$ cat src/rtl/bin2gray_defs.sv
// Shared definitions for the binary-to-Gray stream encoder: mode encodings
// and the width-generic helpers (callers zero-extend to MAX_W and truncate).
package bin2gray_defs;

  localparam int unsigned MAX_W = 32;

  typedef enum logic [1:0] {
    ST_CONV  = 2'd0,
    ST_DRAIN = 2'd1,
    ST_CNT   = 2'd2
  } state_e;

  function automatic logic [MAX_W-1:0] bin2gray(input logic [MAX_W-1:0] bin);
    return bin ^ (bin >> 1);
  endfunction

  // True when exactly one bit of x is set.
  function automatic logic is_one_hot(input logic [MAX_W-1:0] x);
    return (x != '0) && ((x & (x - MAX_W'(1))) == '0);
  endfunction

endpackage

$ cat src/rtl/gray_fifo2.sv
// Two-entry FIFO with occupancy count; head reads as zero while empty.
module gray_fifo2 #(
  parameter int WIDTH = 4
) (
  input  logic             clk,
  input  logic             rst,
  input  logic             push,
  input  logic             pop,
  input  logic [WIDTH-1:0] push_data,
  output logic [1:0]       count,
  output logic [WIDTH-1:0] head
);

  logic [WIDTH-1:0] mem [2];
  logic             wr_ptr;
  logic             rd_ptr;
  logic             do_push;
  logic             do_pop;

  assign do_push = push && (count != 2'd2);
  assign do_pop  = pop && (count != 2'd0);

  // NOTE: payload storage is deliberately not reset; head is masked while empty,
  // so stale entries are never observable and the array stays plain RAM.
  always_ff @(posedge clk) begin
    if (do_push) mem[wr_ptr] <= push_data;
  end

  // NOTE: state registers use non-blocking assignments so every flop samples
  // pre-edge values regardless of statement order.
  always_ff @(posedge clk or posedge rst) begin
    if (rst) begin
      wr_ptr <= 1'b0;
      rd_ptr <= 1'b0;
      count  <= 2'd0;
    end else begin
      if (do_push) wr_ptr <= ~wr_ptr;
      if (do_pop)  rd_ptr <= ~rd_ptr;
      case ({do_push, do_pop})
        2'b10:   count <= count + 2'd1;
        2'b01:   count <= count - 2'd1;
        default: count <= count;
      endcase
    end
  end

  assign head = (count != 2'd0) ? mem[rd_ptr] : '0;

endmodule

$ cat src/rtl/bin2gray_stream.sv
// Binary-to-Gray stream encoder with a 2-deep output buffer and a
// free-running Gray counter mode; reports single-bit steps between pops.
module bin2gray_stream
  import bin2gray_defs::*;
#(
  parameter int WIDTH = 4
) (
  input  logic             clk,
  input  logic             rst,
  input  logic             cnt_mode,
  input  logic             in_valid,
  output logic             in_ready,
  input  logic [WIDTH-1:0] in_bin,
  output logic             out_valid,
  input  logic             out_ready,
  output logic [WIDTH-1:0] out_gray,
  output logic             wrap,
  output logic             step_ok,
  output logic             busy
);

  state_e           state;
  state_e           state_nxt;
  logic [1:0]       occ;
  logic [WIDTH-1:0] head;
  logic [WIDTH-1:0] counter;
  logic [WIDTH-1:0] last_gray;
  logic             first_pop;
  logic             accept;
  logic             push;
  logic             pop;
  logic [WIDTH-1:0] push_word;
  logic             counter_clr;

  gray_fifo2 #(.WIDTH(WIDTH)) u_fifo (
    .clk       (clk),
    .rst       (rst),
    .push      (push),
    .pop       (pop),
    .push_data (push_word),
    .count     (occ),
    .head      (head)
  );

  always_ff @(posedge clk or posedge rst) begin
    if (rst) state <= ST_CONV;
    else     state <= state_nxt;
  end

  // NOTE: every signal driven here gets a default first so no path leaves it
  // unassigned, which would otherwise infer a latch.
  always_comb begin
    state_nxt   = state;
    accept      = 1'b0;
    push        = 1'b0;
    push_word   = '0;
    counter_clr = 1'b0;
    case (state)
      ST_CONV: begin
        accept    = (occ != 2'd2);
        push      = in_valid && accept;
        push_word = WIDTH'(bin2gray(MAX_W'(in_bin)));
        if (cnt_mode) state_nxt = ST_DRAIN;
      end
      ST_CNT: begin
        push      = (occ != 2'd2);
        push_word = WIDTH'(bin2gray(MAX_W'(counter)));
        if (!cnt_mode) state_nxt = ST_DRAIN;
      end
      ST_DRAIN: begin
        // Target is whatever cnt_mode says at exit, not at entry.
        if (occ == 2'd0) begin
          state_nxt   = cnt_mode ? ST_CNT : ST_CONV;
          counter_clr = cnt_mode;
        end
      end
      default: state_nxt = ST_CONV;
    endcase
  end

  always_ff @(posedge clk or posedge rst) begin
    if (rst) begin
      counter <= '0;
      wrap    <= 1'b0;
    end else begin
      wrap <= (state == ST_CNT) && push && (&counter);
      if (counter_clr)                    counter <= '0;
      else if ((state == ST_CNT) && push) counter <= counter + WIDTH'(1);
    end
  end

  assign out_valid = (occ != 2'd0);
  assign out_gray  = head;
  assign pop       = out_valid && out_ready;
  assign busy      = out_valid || (state == ST_DRAIN);
  // Combinational ready must read low while reset is held.
  assign in_ready  = accept && !rst;

  always_ff @(posedge clk or posedge rst) begin
    if (rst) begin
      step_ok   <= 1'b0;
      last_gray <= '0;
      first_pop <= 1'b1;
    end else begin
      step_ok <= 1'b0;
      if (pop) begin
        step_ok   <= !first_pop && is_one_hot(MAX_W'(head ^ last_gray));
        last_gray <= head;
        first_pop <= 1'b0;
      end
    end
  end

endmodule
$ cat config.mk
export PLATFORM = asap7
export DESIGN_NAME = bin2gray_stream
export DESIGN_NICKNAME = d
export VERILOG_FILES = /design/src/rtl/bin2gray_defs.sv /design/src/rtl/gray_fifo2.sv /design/src/rtl/bin2gray_stream.sv
export SDC_FILE = /design/constraint.sdc
export NUM_CORES = 1
export LEC_CHECK = 0
export CORE_ASPECT_RATIO = 1.5
export CORE_MARGIN = 1.5
export CORE_UTILIZATION = 50
export CORNER = BC
export CTS_CLUSTER_DIAMETER = 10
export DETAILED_ROUTE_END_ITERATION = 7
export DONT_BUFFER_PORTS = 1
export PLACE_DENSITY = 0.66
export SLEW_MARGIN = 5
export SYNTH_ARGS = -nofsm -noshare
export SYNTH_HDL_FRONTEND = slang
export SYNTH_HIERARCHICAL = 1
export SYNTH_MINIMUM_KEEP_SIZE = 0
export SYNTH_SLANG_ARGS = --single-unit
$ cat constraint.sdc
# times in ps, capacitances in fF
create_clock -name clk -period 245 [get_ports clk]
set_input_delay 49 -clock clk [delete_from_list [all_inputs] [get_ports clk]]
set_output_delay 49 -clock clk [all_outputs]
set_load 5 [all_outputs]
==> results.toml, run 1 <==
[pwr]
power_density_nw_per_um2 = 39560
combPwrFrac_pct = 57.6
p_sw_mw = 0.3866
clockPowerShare_pct = 8.0
switching_share_pct = 41.40
irDropWorstVdd_mv = 12.04
p_int_mw = 0.5472
seq_power_share_pct = 34.4
p_leak_nw = 12.24

[final_layout]
layout_commonest_cell = "INVx1"
stdcell_count = 228
syn2layout_area_growth_pct = 10.36
design_area_um2 = 23.61
antenna_cells = 0
fin_nets = 180
drive_above_1_share_pct = 35.29
fin_util_pct = 56.97
layout_common_cells = "INVx1 (19), NAND2x1 (17), DFFASRHQNx1 (17), TIEHIx1 (17), OA211x2 (14)"

[synth]
netlist.area_leader.share_pct = 30.13
synthArstFlopShare_pct = 68.00
yosysWarnings = 33
synth_area_leaders = "DFFASRHQNx1 (30%), DFFHQNx1 (11%), OA211x2 (7.6%)"
syn_inst = 155
synth_flop_cell = "DFFASRHQNx1"
synth.distinct_cells = 27
synth_largest_area_cell = "DFFASRHQNx1"
syn-mean-instance-area_um2 = 0.1380
syn_area_um2 = 21.39
synth_seq_cells = 25
ys_seq_area_share_pct = 41.04

[die]
chipHeight_um = 11.01
coreArea_um2 = 41.44
die_w_um = 8.340
io-pin-count = 18
rows = 29
dieArea_um2 = 91.82
start_util_pct = 51.62

[global_route]
grt_max_degree = 17
grt_pass1_vias = 1216
grt_pass1_wl_um = 557
grt-ovfl-total = 0
grt_usage_pct = 4.681

[placed_design]
port-buffer-count = 0
placed_area_um2 = 23.11
dp_cells = 222
dp_hpwl_um = 270
gp_congestion = 0.5206
dp_slack_ps = 27.42

[timing]
fin_crit_ps = 229.9
rsz0062_at_grt = "no"
maxSlewViolCount = 0
fmax_mhz = 4349
worst_slack_ps = 15.07
fin_skew_ps = 3.573
worst_pin_slew_ps = 88.03
finalSetupTns_ps = 0
hold_violations = 0
setup_viol = 0
fin_crit_sh_pct = 93.85
relSlewSlack_pct = 72.49

[clocking]
cts_buffers = 3
insertion_delay_ps = 38
clk_path_buf_depth = 2
ctsResizeCount = 0
cts_max_level = 1
cts_sinks = 25
tritoncts = "done"
path_clk_slew_ps = 35
clockRootBuffer = "BUFx2"

[worst_setup_path]
cpPeakStageDelay_ps = 65
ff2ff_setup_slack_ps = 24
worst_setup_path_end_kind = "primary output"
cp-start-kind = "register"
timing.rr.start = "u_fifo/count[0]"
cp_top_family = "flip-flops"
crit_type = "reg -> out"
worstReg2RegEnd = "step_ok"
worst-endpoint-arrival_ps = 181
worstPathRequired_ps = 196
crit_chain = "INVx5, OR2x2, AO21x1"
r2r_cells = 6
crit_buf_inv = 1
slowest_stage = "DFFASRHQNx1"
critPathMaxFanout = 8

[status]
outcome = "finished, final reports clean"

[min_path]
holdCritPathClass = "in -> async"

[routing]
drt_iter0_drc = 34
ant_nets = 0
avgViaCountPerCell = 5.632
drc = 0
avgRoutedWirePerCell_um = 1.465
wirelength_um = 334
drtPass1Iterations = 2
num_vias = 1284

[flow_run]
maxCapViolations = 0
## synth_stat cells (all sizes together) (2+ instances only)
cell type / instances
INV: 21
NAND2: 18
DFFASRHQN: 17
AO21: 15
OA211: 14
NOR2: 9
BUF: 8
DFFHQN: 8
XNOR2: 7
XOR2: 7
AND3: 5
OA21: 5
AND2: 4
OAI21: 3
OR2: 3
OR3: 3
NOR3: 2
TIEHI: 2
## per-layer routing
layer	vias to the layer above	routed length, um	track usage (%)
M1	515	-	-
M2	709	106	8.201
M3	47	188	10.51
M4	13	23	1.813
M5	0	16	1.973
M6	0	0	0
M7	-	0	0
## flip-flops by register name (all words and copies together), names as in the netlist
register,flops
step_ok,1
last_gray,4
u_fifo/count,2
u_fifo/wr_ptr,1
u_fifo/rd_ptr,1
state,2
counter,4
first_pop,1
wrap,1
u_fifo/mem,8
## power groups by stage
| stage | logic, mW | clock network, mW | registers [mW] |
|---|---|---|---|
| floorplan | 0.555 | 0 | 0.293 |
| global placement | 0.527 | 0 | 0.328 |
| detailed placement | 0.533 | 0 | 0.330 |
| CTS | 0.541 | 0.0755 | 0.322 |
| global route | 0.562 | 0.0797 | 0.328 |
| finish | 0.538 | 0.0744 | 0.322 |
## cell type report
cell class	count	area, um2
inverter	21	1.050
timing repair buffer	4	0.3353
clock inverter	1	0.1166
tie	17	0.7436
fill	237	17.83
clock buffer	3	0.2187
tap	58	1.691
multi-input combinational	99	10.67
sequential	25	8.777
## what timing repair did
item                                   CTS  global route
setup buffers                            1             0
endpoints found under the hold margin    4             0
setup endpoints to repair                1             0
hold buffers                             1             0
## worst max path at each step
stage / startpoint / end / cells past startpoint
after floorplan: u_fifo/count[1] / u_fifo/mem[0][0] / 8
after global placement: u_fifo/count[0] / step_ok / 6
after detailed placement: u_fifo/count[0] / step_ok / 6
after CTS: u_fifo/count[0] / busy / 3
after global routing: u_fifo/count[0] / busy / 3
final: u_fifo/count[0] / busy / 3
## logic make-up (layout without fill, tap and decap cells)
| kind of cell | count (synthesis) | count (layout) | share of synthesized area (%) |
|---|---|---|---|
| other cells | 2 | 17 | 0.4090 |
| flops | 25 | 25 | 41.04 |
| xor+xnor | 14 | 14 | 10.50 |
| simple gates | 46 | 46 | 19.97 |
| compound gates | 39 | 39 | 19.43 |
| buf+inv | 29 | 29 | 8.657 |
## through the flow
| stage | hold slack, ps | total power [mW] |
|---|---|---|
| 2_1_floorplan | 37.52 | 0.8483 |
| 3_3_place_gp | 38.93 | 0.8550 |
| 3_5_place_dp | 39.76 | 0.8635 |
| 4_1_cts | 5.721 | 0.9391 |
| 5_1_grt | 5.348 | 0.9696 |
| 6_report | 5.181 | 0.9338 |
(Power assumes the default switching activity.)
==> inputs of run 2 (changes only) <==
--- a/config.mk
+++ b/config.mk
@@ -12,6 +12,7 @@
 export CTS_CLUSTER_DIAMETER = 10
 export DETAILED_ROUTE_END_ITERATION = 7
 export DONT_BUFFER_PORTS = 1
+export MAX_ROUTING_LAYER = M5
 export PLACE_DENSITY = 0.66
 export SLEW_MARGIN = 5
 export SYNTH_ARGS = -nofsm -noshare
==> run 2 against run 1 <==
First-iteration DRC count is 79% higher. Maximum frequency rose by 0.14%. Critical endpoint unchanged. Combinational power about the same. Final cell count is the same. Sequential power barely moved. Worst hold slack better by 0.53 ps. Clock power barely moved. Sequential share of layout area did not move.
==> results.toml, run 2 (synthesis gave the netlist of run 1 again) <==
[status]
outcome = "finished, final reports clean"

[final_layout]
drive_above_1_share_pct = 35.29
largest_register_ff_count = 8
syn2layout_area_growth_pct = 10.36
layout_commonest_cell = "INVx1"
regMostFlops = "u_fifo/mem"
fin_nets = 180
layout_common_cells = "INVx1 (19), NAND2x1 (17), DFFASRHQNx1 (17), TIEHIx1 (17), OA211x2 (14)"
fill_cells = 226
top_regs = "u_fifo/mem: 8 flops, counter: 4 flops, last_gray: 4 flops"
antenna_cells = 0

[die]
rows = 29
coreArea_um2 = 41.44
dieArea_um2 = 91.82
chipHeight_um = 11.01
die_w_um = 8.340
io-pin-count = 18
start_util_pct = 51.62

[placed_design]
port-buffer-count = 0
dp_hpwl_um = 271.3
gp_congestion = 0.5755

[pwr]
irDropWorstVdd_mv = 12.29
p_leak_nw = 12.24
power_density_nw_per_um2 = 39520

[routing]
drtPass1Iterations = 2
wirelength_um = 331
avgViaCountPerCell = 5.566
num_vias = 1269
ant_nets = 0
drc = 0
avgRoutedWirePerCell_um = 1.452
drt_iter0_drc = 61

[clocking]
cts_sinks = 25
clk_path_buf_depth = 2
cts_max_level = 1
clockRootBuffer = "BUFx2"
cts_buffers = 3
insertion_delay_ps = 38
path_clk_slew_ps = 34
ctsResizeCount = 0
tritoncts = "done"

[worst_setup_path]
timing.rr.start = "u_fifo/count[0]"
crit_chain = "INVx5, OR2x2, AO21x1"
crit_type = "reg -> out"
worstReg2RegEnd = "step_ok"
critPathMaxFanout = 8
crit_buf_inv = 1
cpPeakStageDelay_ps = 65
cp-start-kind = "register"
worst_setup_path_end_kind = "primary output"
r2r_cells = 6
worstPathRequired_ps = 196
slowest_stage = "DFFASRHQNx1"
worst-endpoint-arrival_ps = 181
cp_top_family = "flip-flops"
ff2ff_setup_slack_ps = 25

[timing]
maxSlewViolCount = 0
worst_pin_slew_ps = 88.29
finalSetupTns_ps = 0
fin_crit_sh_pct = 93.71
fin_crit_ps = 229.6
rsz0062_at_grt = "no"
fmax_mhz = 4355
relSlewSlack_pct = 72.41
hold_violations = 0
setup_viol = 0
fin_skew_ps = 3.675
holdWs_ps = 5.713

[flow_run]
maxCapViolations = 0

[global_route]
grt-ovfl-total = 0
grt_max_degree = 17
grt_pass1_vias = 1274
grt_usage_pct = 6.035
grt_pass1_wl_um = 551

[min_path]
holdCritPathClass = "in -> async"
## run 2: area by class of cell
type | count | area [um2] | share of cell area (%)
clock buffers | 3 | 0.2187 | 0.9265
clock inverters | 1 | 0.1166 | 0.4941
inverters | 21 | 1.050 | 4.447
multi-input cells | 99 | 10.67 | 45.21
flip-flops and latches | 25 | 8.777 | 37.18
well taps | 58 | 1.691 | 7.165
tie cells | 17 | 0.7436 | 3.150
repair buffers | 4 | 0.3353 | 1.421
## run 2: worst max-delay path by stage
stage                         start                to  depth (start not counted)
finish              u_fifo/count[0]              busy                          3
global route        u_fifo/count[0]              busy                          3
CTS                 u_fifo/count[0]              busy                          3
detailed placement  u_fifo/count[1]   u_fifo/count[0]                          8
global placement    u_fifo/count[0]           step_ok                          6
floorplan           u_fifo/count[1]  u_fifo/mem[0][0]                          8
## run 2: report_power, final
| group | internal [mW] | leakage [nW] | total (mW) | switching [mW] |
|---|---|---|---|---|
| clock network | 0.0212 | 0.228 | 0.0746 | 0.0534 |
| logic | 0.287 | 8.85 | 0.537 | 0.251 |
| registers | 0.239 | 3.16 | 0.321 | 0.0817 |
| total | 0.547 | 12.2 | 0.933 | 0.386 |
## run 2: through the flow
| stage | area [um2] | power, mW | worst slack (ps) | cells | util [%] |
|---|---|---|---|---|---|
| after detailed placement | 23.11 | 0.8637 | 27.21 | 222 | 55.77 |
| after global placement | 23.11 | 0.8550 | 30.00 | 222 | 55.77 |
| final | 23.61 | 0.9329 | 15.40 | 228 | 56.97 |
| after CTS | 23.61 | 0.9394 | 15.33 | 228 | 56.97 |
| after global routing | 23.61 | 0.9685 | 10.15 | 228 | 56.97 |
| after floorplan | 22.05 | 0.8483 | 31.97 | 170 | - |
## run 2: repair_timing
item / in CTS / in global routing
endpoints found under the setup margin: 1 / 0
endpoints found under the hold margin: 4 / 0
setup buffers: 1 / 0
hold buffers: 1 / 0
## run 2: routing by layer
layer | track usage, % | share of wire (%) | vias up | wire length, um
M1 | - | - | 515 | -
M2 | 7.908 | 32 | 708 | 105
M3 | 10.74 | 57 | 36 | 189
M4 | 1.451 | 5.7 | 10 | 19
M5 | 2.148 | 4.8 | 0 | 16
M6 | - | 0 | 0 | 0
M7 | - | 0 | - | 0
## run 2: worst reg2reg max path: stages (launching register included)
cell	delay [ps]
DFFASRHQNx1	65
NAND2x1	19
OA211x2	41
XOR2x2	29
AND2x2	15
XNOR2x2	24
OA211x2	26
==> inputs of run 3 (changes only) <==
--- a/config.mk
+++ b/config.mk
@@ -6,7 +6,6 @@
 export NUM_CORES = 1
 export LEC_CHECK = 0
 export CORE_ASPECT_RATIO = 1.5
-export CORE_MARGIN = 1.5
 export CORE_UTILIZATION = 50
 export CORNER = BC
 export CTS_CLUSTER_DIAMETER = 10
==> constraint.sdc (replaced) <==
# times in ps, capacitances in fF
create_clock -name clk -period 245 [get_ports clk]
set_input_delay 49 -clock clk [delete_from_list [all_inputs] [get_ports clk]]
set_output_delay 49 -clock clk [all_outputs]
set_load 0.5 [all_outputs]
==> run 3 against run 2 <==
Worst hold slack gained 3.0 ps. Combinational power is 8.9% lower. Wire length increased by 2.1%. Clock power shrank 9.4%. Critical path type unchanged. Highest routed layer unchanged.
==> results.toml, run 3 (synthesis gave the netlist of run 1 again) <==
[die]
die_w_um = 7.340
start_util_pct = 51.62
coreArea_um2 = 41.44
rows = 29
dieArea_um2 = 73.47
chipHeight_um = 10.01
io-pin-count = 18

[status]
outcome = "finished, final reports clean"

[clocking]
cts_buffers = 3
cts-hold-fix-buffers = 1
postCtsSetupBuffers = 0
clk_path_buf_depth = 2
clockRootBuffer = "BUFx2"
insertion_delay_ps = 36
cts_sinks = 25
ctsResizeCount = 0
cts_max_level = 1
tritoncts = "done"
path_clk_slew_ps = 30

[timing]
fin_crit_sh_pct = 93.83
rsz0062_at_grt = "no"
maxSlewViolCount = 0
fin_skew_ps = 3.018
finalSetupTns_ps = 0
relSlewSlack_pct = 72.73
fin_crit_ps = 229.9
worst_pin_slew_ps = 87.26
fmax_mhz = 4350
hold_violations = 0
setup_viol = 0

[routing]
ant_nets = 0
drt_iter0_drc = 12
drc = 0
avgViaCountPerCell = 5.731
wirelength_um = 338
avgRoutedWirePerCell_um = 1.489
drtPass1Iterations = 2
num_vias = 1301

[placed_design]
gp_congestion = 0.5711
port-buffer-count = 0
dp_hpwl_um = 269.2
placed_area_um2 = 23.11

[pwr]
finalPower_mw = 0.8811
irDropWorstVdd_mv = 12.13
p_leak_nw = 12.08
power_density_nw_per_um2 = 37530

[final_layout]
fin_util_pct = 56.65
layout_common_cells = "INVx1 (19), NAND2x1 (17), DFFASRHQNx1 (17), TIEHIx1 (17), OA211x2 (14)"
top_regs = "u_fifo/mem: 8 flops, counter: 4 flops, last_gray: 4 flops"
regMostFlops = "u_fifo/mem"
largest_register_ff_count = 8
drive_above_1_share_pct = 34.91
design_area_um2 = 23.47
fin_nets = 179
layout_commonest_cell = "INVx1"
antenna_cells = 0
syn2layout_area_growth_pct = 9.747

[min_path]
holdCritPathClass = "in -> async"

[global_route]
grt_usage_pct = 7.790
grt-ovfl-total = 0
grt_pass1_vias = 1314
grt_pass1_wl_um = 552
grt_max_degree = 14

[worst_setup_path]
critPathLaunch = "u_fifo/count[1]"
critPathMaxFanout = 7
worst_setup_path_end_kind = "primary output"
timing.rr.start = "u_fifo/count[0]"
worst-endpoint-arrival_ps = 181
worstPathRequired_ps = 196
cp-start-kind = "register"
crit_type = "reg -> out"

[flow_run]
maxCapViolations = 0
==> run 3: metrics by stage <==
step                      instances  worst slack, ps  hold slack [ps]
final                           227            15.12            8.673
after global routing            227            9.010            8.149
after CTS                       227            15.24            8.179
after detailed placement        222            34.02            41.62
after global placement          222            34.87            40.65
after floorplan                 170            31.97            37.52
==> run 3: final timing paths <==
path                                   endpoint  slack, ps  cells past startpoint
worst min register to register        first_pop         42                      1
worst max-delay path                   in_ready         15                      5
worst min-delay path            u_fifo/count[1]          9                      2
worst max register to register          step_ok         31                      6
min in group clk                       state[1]         19                      3
max in group asynchronous             first_pop        190                      1
==> run 3: per-layer routing <==
layer | wire, um | vias to the layer above | GRT usage, %
M5 | 12 | 0 | 2.493
M4 | 19 | 10 | 1.589
M1 | - | 513 | -
M2 | 116 | 734 | 10.78
M7 | 0 | - | -
M3 | 189 | 44 | 13.86
M6 | 0 | 0 | -
==> run 3: where the power goes <==
| group | total [mW] | internal, mW | switching (mW) |
|---|---|---|---|
| Sequential | 0.325 | 0.239 | 0.0857 |
| Clock | 0.0676 | 0.0220 | 0.0456 |
| Combinational | 0.489 | 0.284 | 0.205 |
==> run 3: layout make-up <==
class                      instances  area [um2]
clock buffer                       4      0.2916
fill                             232       17.96
inverter                          21       1.050
multi-input combinational         99       10.67
sequential                        25       8.777
tap                               58       1.691
tie                               17      0.7436
timing repair buffer               3      0.2479
==> run 3: worst max-delay path, cell delays in order (launching register included) <==
cell and delay, ps:
DFFASRHQNx1 61, INVx1 23, INVx1 13, OAI21x1 14, BUFx3 20, NOR3x1 13
